===== config.mk =====
export PLATFORM = ihp-sg13g2
export DESIGN_NAME = mult_iter_param
export DESIGN_NICKNAME = d
export VERILOG_FILES = /design/src/rtl/mult_pkg.sv /design/src/rtl/mult_iter_param_arith.sv /design/src/rtl/mult_iter_param.sv
export SDC_FILE = /design/constraint.sdc
export NUM_CORES = 1
export LEC_CHECK = 0
export BUFFER_PORTS_ARGS = -buffer_cell sg13g2_buf_2
export CORE_MARGIN = 35
export CORE_UTILIZATION = 60
export CTS_CLUSTER_SIZE = 7
export DETAILED_ROUTE_END_ITERATION = 7
export GPL_TIMING_DRIVEN = 0
export PLACE_DENSITY = 0.79
export SETUP_SLACK_MARGIN = 0.2
export SLEW_MARGIN = 20
export SYNTH_ARGS = -nofsm -noshare
export SYNTH_HDL_FRONTEND = slang
export SYNTH_SLANG_ARGS = --single-unit

===== constraint.sdc =====
create_clock -name clk -period 7.05 [get_ports clk]
set_input_delay 0.3525 -clock clk [delete_from_list [all_inputs] [get_ports clk]]
set_output_delay 0.3525 -clock clk [all_outputs]
set_load 0.02 [all_outputs]

===== src/rtl/mult_pkg.sv =====
// Shared types and helpers for the iterative chunked multiplier.
package mult_pkg;

  typedef enum logic [1:0] {IDLE, MULT, NEG} mult_state_t;

  // Widest operand the helper below can scan.
  localparam int MAX_W = 256;

  // Index of the highest nonzero d-bit chunk within the low w bits of v.
  // Returns 0 when v is zero, so the multiplier still runs one pass.
  function automatic int lead_chunk(input logic [MAX_W-1:0] v, input int w, input int d);
    int k;
    k = 0;
    for (int bi = 0; bi < w; bi++) begin
      if (v[bi]) k = bi / d;
    end
    return k;
  endfunction

endpackage


===== src/rtl/mult_iter_param_arith.sv =====
// Datapath of the iterative multiplier: operand magnitudes, chunk selection,
// DxD chunk multiply, positional shift, 2W accumulator and final negate.
module mult_iter_param_arith
  import mult_pkg::*;
#(
  parameter int W = 32,
  parameter int D = 8,
  localparam int N = W / D,
  localparam int KW = (N > 1) ? $clog2(N) : 1
) (
  input  logic            clk,
  input  logic            reset,
  input  logic            clr,
  input  logic            upd,
  input  logic            neg_en,
  input  logic            signed_mode,
  input  logic [W-1:0]    a,
  input  logic [W-1:0]    b,
  input  logic [KW-1:0]   sel_i,
  input  logic [KW-1:0]   sel_j,
  output logic [KW-1:0]   ka,
  output logic [KW-1:0]   kb,
  output logic            neg,
  output logic            acc_next_nz,
  output logic [2*W-1:0]  product
);

  logic [W-1:0]    mag_a;
  logic [W-1:0]    mag_b;
  logic [W-1:0]    in_mag_a;
  logic [W-1:0]    in_mag_b;
  logic [KW-1:0]   in_ka;
  logic [KW-1:0]   in_kb;
  logic [D-1:0]    chunk_a;
  logic [D-1:0]    chunk_b;
  logic [2*D-1:0]  chunk_prod;
  logic [2*W-1:0]  term;
  logic [2*W-1:0]  acc_next;

  // Magnitudes of the incoming operands; the most negative value wraps to
  // 2^(W-1), which is its correct unsigned magnitude.
  always_comb begin
    in_mag_a = (signed_mode && a[W-1]) ? -a : a;
    in_mag_b = (signed_mode && b[W-1]) ? -b : b;
    in_ka    = KW'(lead_chunk(MAX_W'(in_mag_a), W, D));
    in_kb    = KW'(lead_chunk(MAX_W'(in_mag_b), W, D));
  end

  // Capture magnitudes, leading-chunk indices and result sign on an accepted start.
  always_ff @(posedge clk or posedge reset) begin
    if (reset) begin
      mag_a <= '0;
      mag_b <= '0;
      ka    <= '0;
      kb    <= '0;
      neg   <= 1'b0;
    end else if (clr) begin
      mag_a <= in_mag_a;
      mag_b <= in_mag_b;
      ka    <= in_ka;
      kb    <= in_kb;
      neg   <= signed_mode & (a[W-1] ^ b[W-1]);
    end
  end

  // One chunk pair product, shifted to its weight D*(i+j) and added in.
  always_comb begin
    chunk_a     = mag_a[int'(sel_i) * D +: D];
    chunk_b     = mag_b[int'(sel_j) * D +: D];
    chunk_prod  = chunk_a * chunk_b;
    term        = (2 * W)'(chunk_prod) << (D * (int'(sel_i) + int'(sel_j)));
    acc_next    = product + term;
    acc_next_nz = |acc_next;
  end

  // Accumulator: cleared on start, summed during MULT, negated once in NEG.
  always_ff @(posedge clk or posedge reset) begin
    if (reset) begin
      product <= '0;
    end else if (clr) begin
      product <= '0;
    end else if (upd) begin
      product <= acc_next;
    end else if (neg_en) begin
      product <= -product;
    end
  end

endmodule


===== src/rtl/mult_iter_param.sv =====
// Iterative WxW multiplier (signed or unsigned per operation) that walks
// D-bit chunk pairs, skipping all-zero leading chunks of either operand.
module mult_iter_param
  import mult_pkg::*;
#(
  parameter int W = 32,
  parameter int D = 8
) (
  input  logic            clk,
  input  logic            reset,
  input  logic            start,
  input  logic            signed_mode,
  input  logic [W-1:0]    a,
  input  logic [W-1:0]    b,
  output logic            busy,
  output logic            done,
  output logic [2*W-1:0]  product
);

  localparam int N  = W / D;
  localparam int KW = (N > 1) ? $clog2(N) : 1;

  if (W % D != 0) begin : g_width_check
    $error("mult_iter_param: W must be a multiple of D");
  end

  mult_state_t    state;
  mult_state_t    state_next;
  logic [KW-1:0]  i;
  logic [KW-1:0]  j;
  logic [KW-1:0]  ka;
  logic [KW-1:0]  kb;
  logic           neg;
  logic           acc_next_nz;
  logic           clr;
  logic           upd;
  logic           neg_en;
  logic           last;

  mult_iter_param_arith #(.W(W), .D(D)) u_arith (
    .clk         (clk),
    .reset       (reset),
    .clr         (clr),
    .upd         (upd),
    .neg_en      (neg_en),
    .signed_mode (signed_mode),
    .a           (a),
    .b           (b),
    .sel_i       (i),
    .sel_j       (j),
    .ka          (ka),
    .kb          (kb),
    .neg         (neg),
    .acc_next_nz (acc_next_nz),
    .product     (product)
  );

  // State register.
  always_ff @(posedge clk or posedge reset) begin
    if (reset) state <= IDLE;
    else       state <= state_next;
  end

  // Next-state and datapath strobes.
  always_comb begin
    state_next = state;
    clr        = 1'b0;
    upd        = 1'b0;
    neg_en     = 1'b0;
    last       = (i == ka) && (j == kb);
    unique case (state)
      IDLE: begin
        if (start) begin
          clr        = 1'b1;
          state_next = MULT;
        end
      end
      MULT: begin
        upd = 1'b1;
        if (last) state_next = (neg && acc_next_nz) ? NEG : IDLE;
      end
      NEG: begin
        neg_en     = 1'b1;
        state_next = IDLE;
      end
      default: state_next = IDLE;
    endcase
  end

  // Chunk counters: i runs fastest over 0..ka, j steps once per i wrap.
  always_ff @(posedge clk or posedge reset) begin
    if (reset) begin
      i <= '0;
      j <= '0;
    end else if (clr) begin
      i <= '0;
      j <= '0;
    end else if (upd) begin
      if (i == ka) begin
        i <= '0;
        j <= j + KW'(1);
      end else begin
        i <= i + KW'(1);
      end
    end
  end

  // Done pulses in the first IDLE cycle after an operation completes.
  always_ff @(posedge clk or posedge reset) begin
    if (reset) done <= 1'b0;
    else       done <= (state != IDLE) && (state_next == IDLE);
  end

  assign busy = (state != IDLE);

endmodule


==> flow_summary.ini, run 1 <==
[worst_setup_path]
cpPeakStageDelay_ns = 0.27
worstSetupPathType = reg -> reg
start_kind = flip-flop
reg2reg_depth = 51
slowest_stage = mux4_1
crit_path_end_kind = flip-flop
critPathArrivalTime_ns = 7.01
required_ns = 7.31
cp_max_fo = 8
path_common_cell = buf_1

[placement]
gp_congestion = 0.563
port_buffers = 103
place_area_um2 = 33700
hpwl_um = 77000

[timing]
max_freq_mhz = 148
min_period_ns = 6.75
rsz0062_at_grt = true
report.final.slew_viol_count = 0
slew_headroom = 0.808
fin_setup_tns_ns = 0
drv_fanout = 1
tightest_slew_ns = 0.482
fin_crit_sh = 0.958
finalSetupViolations = 0
hold_ws_ns = 0.191
finalHoldViolCount = 0
clock_skew_ns = 0.0144

[floorplan]
initial_core_util = 0.609
tap_cells = 0
die_area_um2 = 90000
io-pin-count = 134
placementRows = 60
die_w_um = 300
die-height_um = 300
coreArea_um2 = 52100

[final_layout]
drive_above_1_share = 0.123
syn2layout_area_growth_pct = 16.5
regArea_um2 = 6860
final_common_cell = buf_1
nFillCells = 2561
multi_input_area_um2 = 21700
nets = 3147
n_antenna_cell = 0
fin_util = 0.709
mostFrequentLayoutCells = buf_1, o21ai_1, nand2_1
design_area_um2 = 37000

[routing]
dr_total_vias = 21600
antenna_left = 0
vias_per_cell = 6.98
dr.pass1.iters = 5
drc = 0
wl_um = 98300
wl_per_cell_um = 31.8
drt_iter0_drc = 2236

[clocking]
clkTransAtPathRegs_ns = 0.03
htreeDepth = 5
cts_buffers = 49
clock_tree.root_cell = buf_8
clock-sinks = 140
cts_tree = done
clock_latency_ns = 0.39
clockBufferDepth = 3

[synthesis]
syn_area_um2 = 31700
syn_avg_cell_area_um2 = 11.9
ys.warnings.count = 1
ys_ff_latch = 140
synthFlopType = dfrbpq_1
syn_nets = 2725
synthCells = 2657
synth.distinct_cells = 37
ys_seq_area_frac = 0.216

[outcome]
status = finished with violations
violations = fanout limit

[min_path]
hold_depth = 2
hold_class = in -> reg

[job]
drv_cap = 0

[grt]
overflow = 0
grtUsageTotal = 0.134
grt_pass1_wl_um = 140000
antenna_found_initial = 0
grt_max_degree = 17
grt_pass1_vias = 19400
-- worst max-delay path, delay by kind of cell, from the launching register on --
family	cells	cell delay, ns
muxes	2	0.38
and+or+nand+nor	11	1.36
DFF	1	0.18
xor gates and xnor gates	3	0.39
AOI/OAI and AO/OA	18	2.39
buffers and inverters	17	1.91
-- cells by family after synthesis --
group,Yosys count,synth area share
multiplexers,36,0.0306
buffers and inverters,425,0.109
AND/OR/NAND/NOR,1071,0.291
AO/OA/AOI/OAI,699,0.222
flip-flops,140,0.216
XOR/XNOR,286,0.131
-- through the flow --
step                setup WS, ns  instances
global placement           0.456       2760
CTS                        0.202       2997
detailed placement        -0.594       2908
finish                     0.296       3089
global route              0.0410       3089
floorplan                   1.65       2657
-- sequential cells by signal (all words and copies together) (netlist names) --
register,cells
u_arith.product,64
u_arith.neg,1
state,2
u_arith.kb,2
done,1
u_arith.mag_b,32
j,2
u_arith.ka,2
i,2
u_arith.mag_a,32
-- what timing repair did --
| action | in CTS | in global routing |
|---|---|---|
| endpoints found under the hold margin | 0 | 0 |
| hold buffers | 0 | 0 |
| pin swaps | 21 | 101 |
| setup buffers | 28 | 92 |
| setup endpoints to repair | 7 | 5 |
| gates resized for setup | 24 | 109 |
-- synthesized netlist by cell type, drive strengths merged (60+ instances only) --
master  count  area (um^2)
buf       339         3000
nand2     317         2320
o21ai     316         2870
nor2      239         1750
xnor2     212         3080
a21oi     193         1780
dfrbpq    140         6860
nor3       99          942
inv        86          468
a22oi      75          814
and2       74          671
xor2       74         1070
a221oi     63          914
nand3      60          544
-- routing by layer --
metal   vias up  part of all wire  track usage  wire length, um
Metal2     9811              0.42        0.308            41600
Metal3     1648              0.44        0.216            42800
Metal4      106              0.13       0.0223            13000
Metal1     9991                 -            -                -
Metal5        -            0.0099      0.00160              969
-- area by class of cell --
cell class	instances	share of cell area
multi-input combinational	2092	0.586
sequential	140	0.186
timing repair buffer	371	0.0874
buffer	339	0.0857
clock buffer	49	0.0407
inverter	86	0.0127
clock inverter	12	0.00177
-- final timing paths --
path	startpoint	to	slack, ns
worst max register to register	j[0]	done	0.30
max in group asynchronous	reset	u_arith.mag_b[2]	5.30
worst min-delay path	a[0]	u_arith.mag_a[0]	0.19
min in group asynchronous	reset	u_arith.product[40]	0.56
worst min register to register	u_arith.mag_b[11]	u_arith.mag_b[11]	0.29
worst max-delay path	j[0]	done	0.30
Power of run 1 is not shown: default switching activity piles up to over one toggle a cycle in this logic, so the estimate is an artifact.
==> inputs of run 2 (changes only) <==
CELL_PAD_IN_SITES_DETAIL_PLACEMENT = 2   (was unset)
CELL_PAD_IN_SITES_GLOBAL_PLACEMENT = 2   (was unset)
CORE_UTILIZATION = 39   (was 60)
PLACE_DENSITY = unset   (was 0.79)
PLACE_DENSITY_LB_ADDON = 0.1   (was unset)
==> run 2 against run 1 <==
Against the previous run:
- the flow finishes with violations (fanout limit, setup timing)
- count of clock-buffer cells in the layout stayed put
- sequential share of layout area is 0.67 points lower
- hold slack better by 0.085 ns
- flip-flop and latch count stayed put
- critical path depth is 9 higher
==> flow_summary.ini, run 2 (same netlist as run 1, synthesis figures left out) <==
[outcome]
status = finished with violations
violations = fanout limit, setup timing

[timing]
min_period_ns = 7.17
report.final.slew_viol_count = 0
fin_setup_tns_ns = -0.231
drv_fanout = 1
rsz0062_at_grt = true
finalSetupViolations = 2
slew_headroom = 0.778
clock_skew_ns = 0.0172
tightest_slew_ns = 0.555
fin_crit_sh = 1.02
setup_ws_ns = -0.121
max_freq_mhz = 139
finalHoldViolCount = 0

[floorplan]
placementRows = 74
coreArea_um2 = 79800
die_w_um = 355
initial_core_util = 0.398
die_area_um2 = 126000
die-height_um = 355
tap_cells = 0
io-pin-count = 134

[routing]
vias_per_cell = 6.85
dr_total_vias = 21600
drc = 0
antenna_left = 0
wl_um = 127000
dr.pass1.iters = 5
wl_per_cell_um = 40.2
drt_iter0_drc = 1697

[min_path]
min_to = u_arith.mag_a[0]
hold_depth = 2
hold_class = in -> reg
holdCritStartpoint = a[0]

[final_layout]
drive_above_1_share = 0.129
fin_cells = 3154
syn2layout_area_growth_pct = 20.8
multi_input_area_um2 = 21700
regArea_um2 = 6860
largest_register_ffs = 64
n_antenna_cell = 0
nets = 3212
mostFrequentLayoutCells = buf_1, o21ai_1, nand2_1
nFillCells = 5485
largest_register = u_arith.product
biggestRegsByFlops = u_arith.product (64), u_arith.mag_a (32), u_arith.mag_b (32)
fin_util = 0.481
design_area_um2 = 38300
final_common_cell = buf_1

[worst_setup_path]
reg2reg_depth = 60
cp_max_fo = 8
start_kind = flip-flop
critPathArrivalTime_ns = 7.35
r2r_setup_slack_ns = -0.12
path_common_cell = buf_1
worstSetupPathType = reg -> reg
r2r_end = done
rr_startpoint = i[1]
cpPeakStageDelay_ns = 0.26
required_ns = 7.22
crit_path_end_kind = flip-flop
slowest_stage = and4_2

[clocking]
clock_latency_ns = 0.31
clock_tree.root_cell = buf_16
clkTransAtPathRegs_ns = 0.02
htreeDepth = 5
clock-sinks = 140
cts-hold-fix-buffers = 0
cts_buffers = 49
clockBufferDepth = 3
cts_tree = done

[grt]
overflow = 0
grt_pass1_vias = 21200
grtUsageTotal = 0.121
grt_pass1_wl_um = 174000
grt_max_degree = 17
antenna_found_initial = 0

[job]
drv_cap = 0

[placement]
gp_congestion = 0.513
hpwl_um = 97600
place_area_um2 = 33800
port_buffers = 103
dp.cells = 2909
[run 2: per-layer routing]
| metal | up-vias | routed length [um] | GRT usage |
|---|---|---|---|
| Metal2 | 10600 | 61100 | 0.279 |
| Metal5 | - | 315 | 0 |
| Metal4 | 35 | 7830 | 0.00797 |
| Metal3 | 826 | 57400 | 0.204 |
| Metal1 | 10100 | - | - |
[run 2: timing repair]
item	CTS	global route
gates resized for setup	50	111
pin swaps	42	95
setup buffers	53	131
setup endpoints to repair	19	9
[run 2: metrics by stage]
step	hold slack (ns)	setup slack, ns
floorplan	0.262	1.65
global placement	0.273	0.0209
detailed placement	0.281	-1.10
CTS	0.190	0.203
global route	0.212	-0.410
finish	0.276	-0.121
[run 2: how the worst max path moves through the flow]
stage | end | start | slack [ns]
after detailed placement | done | j[0] | -1.10
after global routing | done | j[0] | -0.41
after floorplan | done | j[0] | 1.65
final | done | i[1] | -0.12
after CTS | state[1] | i[1] | 0.20
after global placement | done | j[1] | 0.02
[run 2: worst max-delay path, delay by kind of cell, from the launching register on]
family,cells,cell delay [ns]
XOR/XNOR,3,0.45
flip-flops,1,0.18
AND/OR/NAND/NOR,11,1.69
buffers and inverters,36,3.18
AO/OA/AOI/OAI,9,1.28
multiplexers,1,0.21
[run 2: final cells by class]
class	count	share of cell area
Buffer	339	0.0840
Clock buffer	49	0.0580
Clock inverter	12	0.00170
Inverter	86	0.0122
Multi-Input combinational cell	2092	0.567
Sequential cell	140	0.179
Timing Repair Buffer	436	0.0986
Power of run 2 is left out for the same reason.
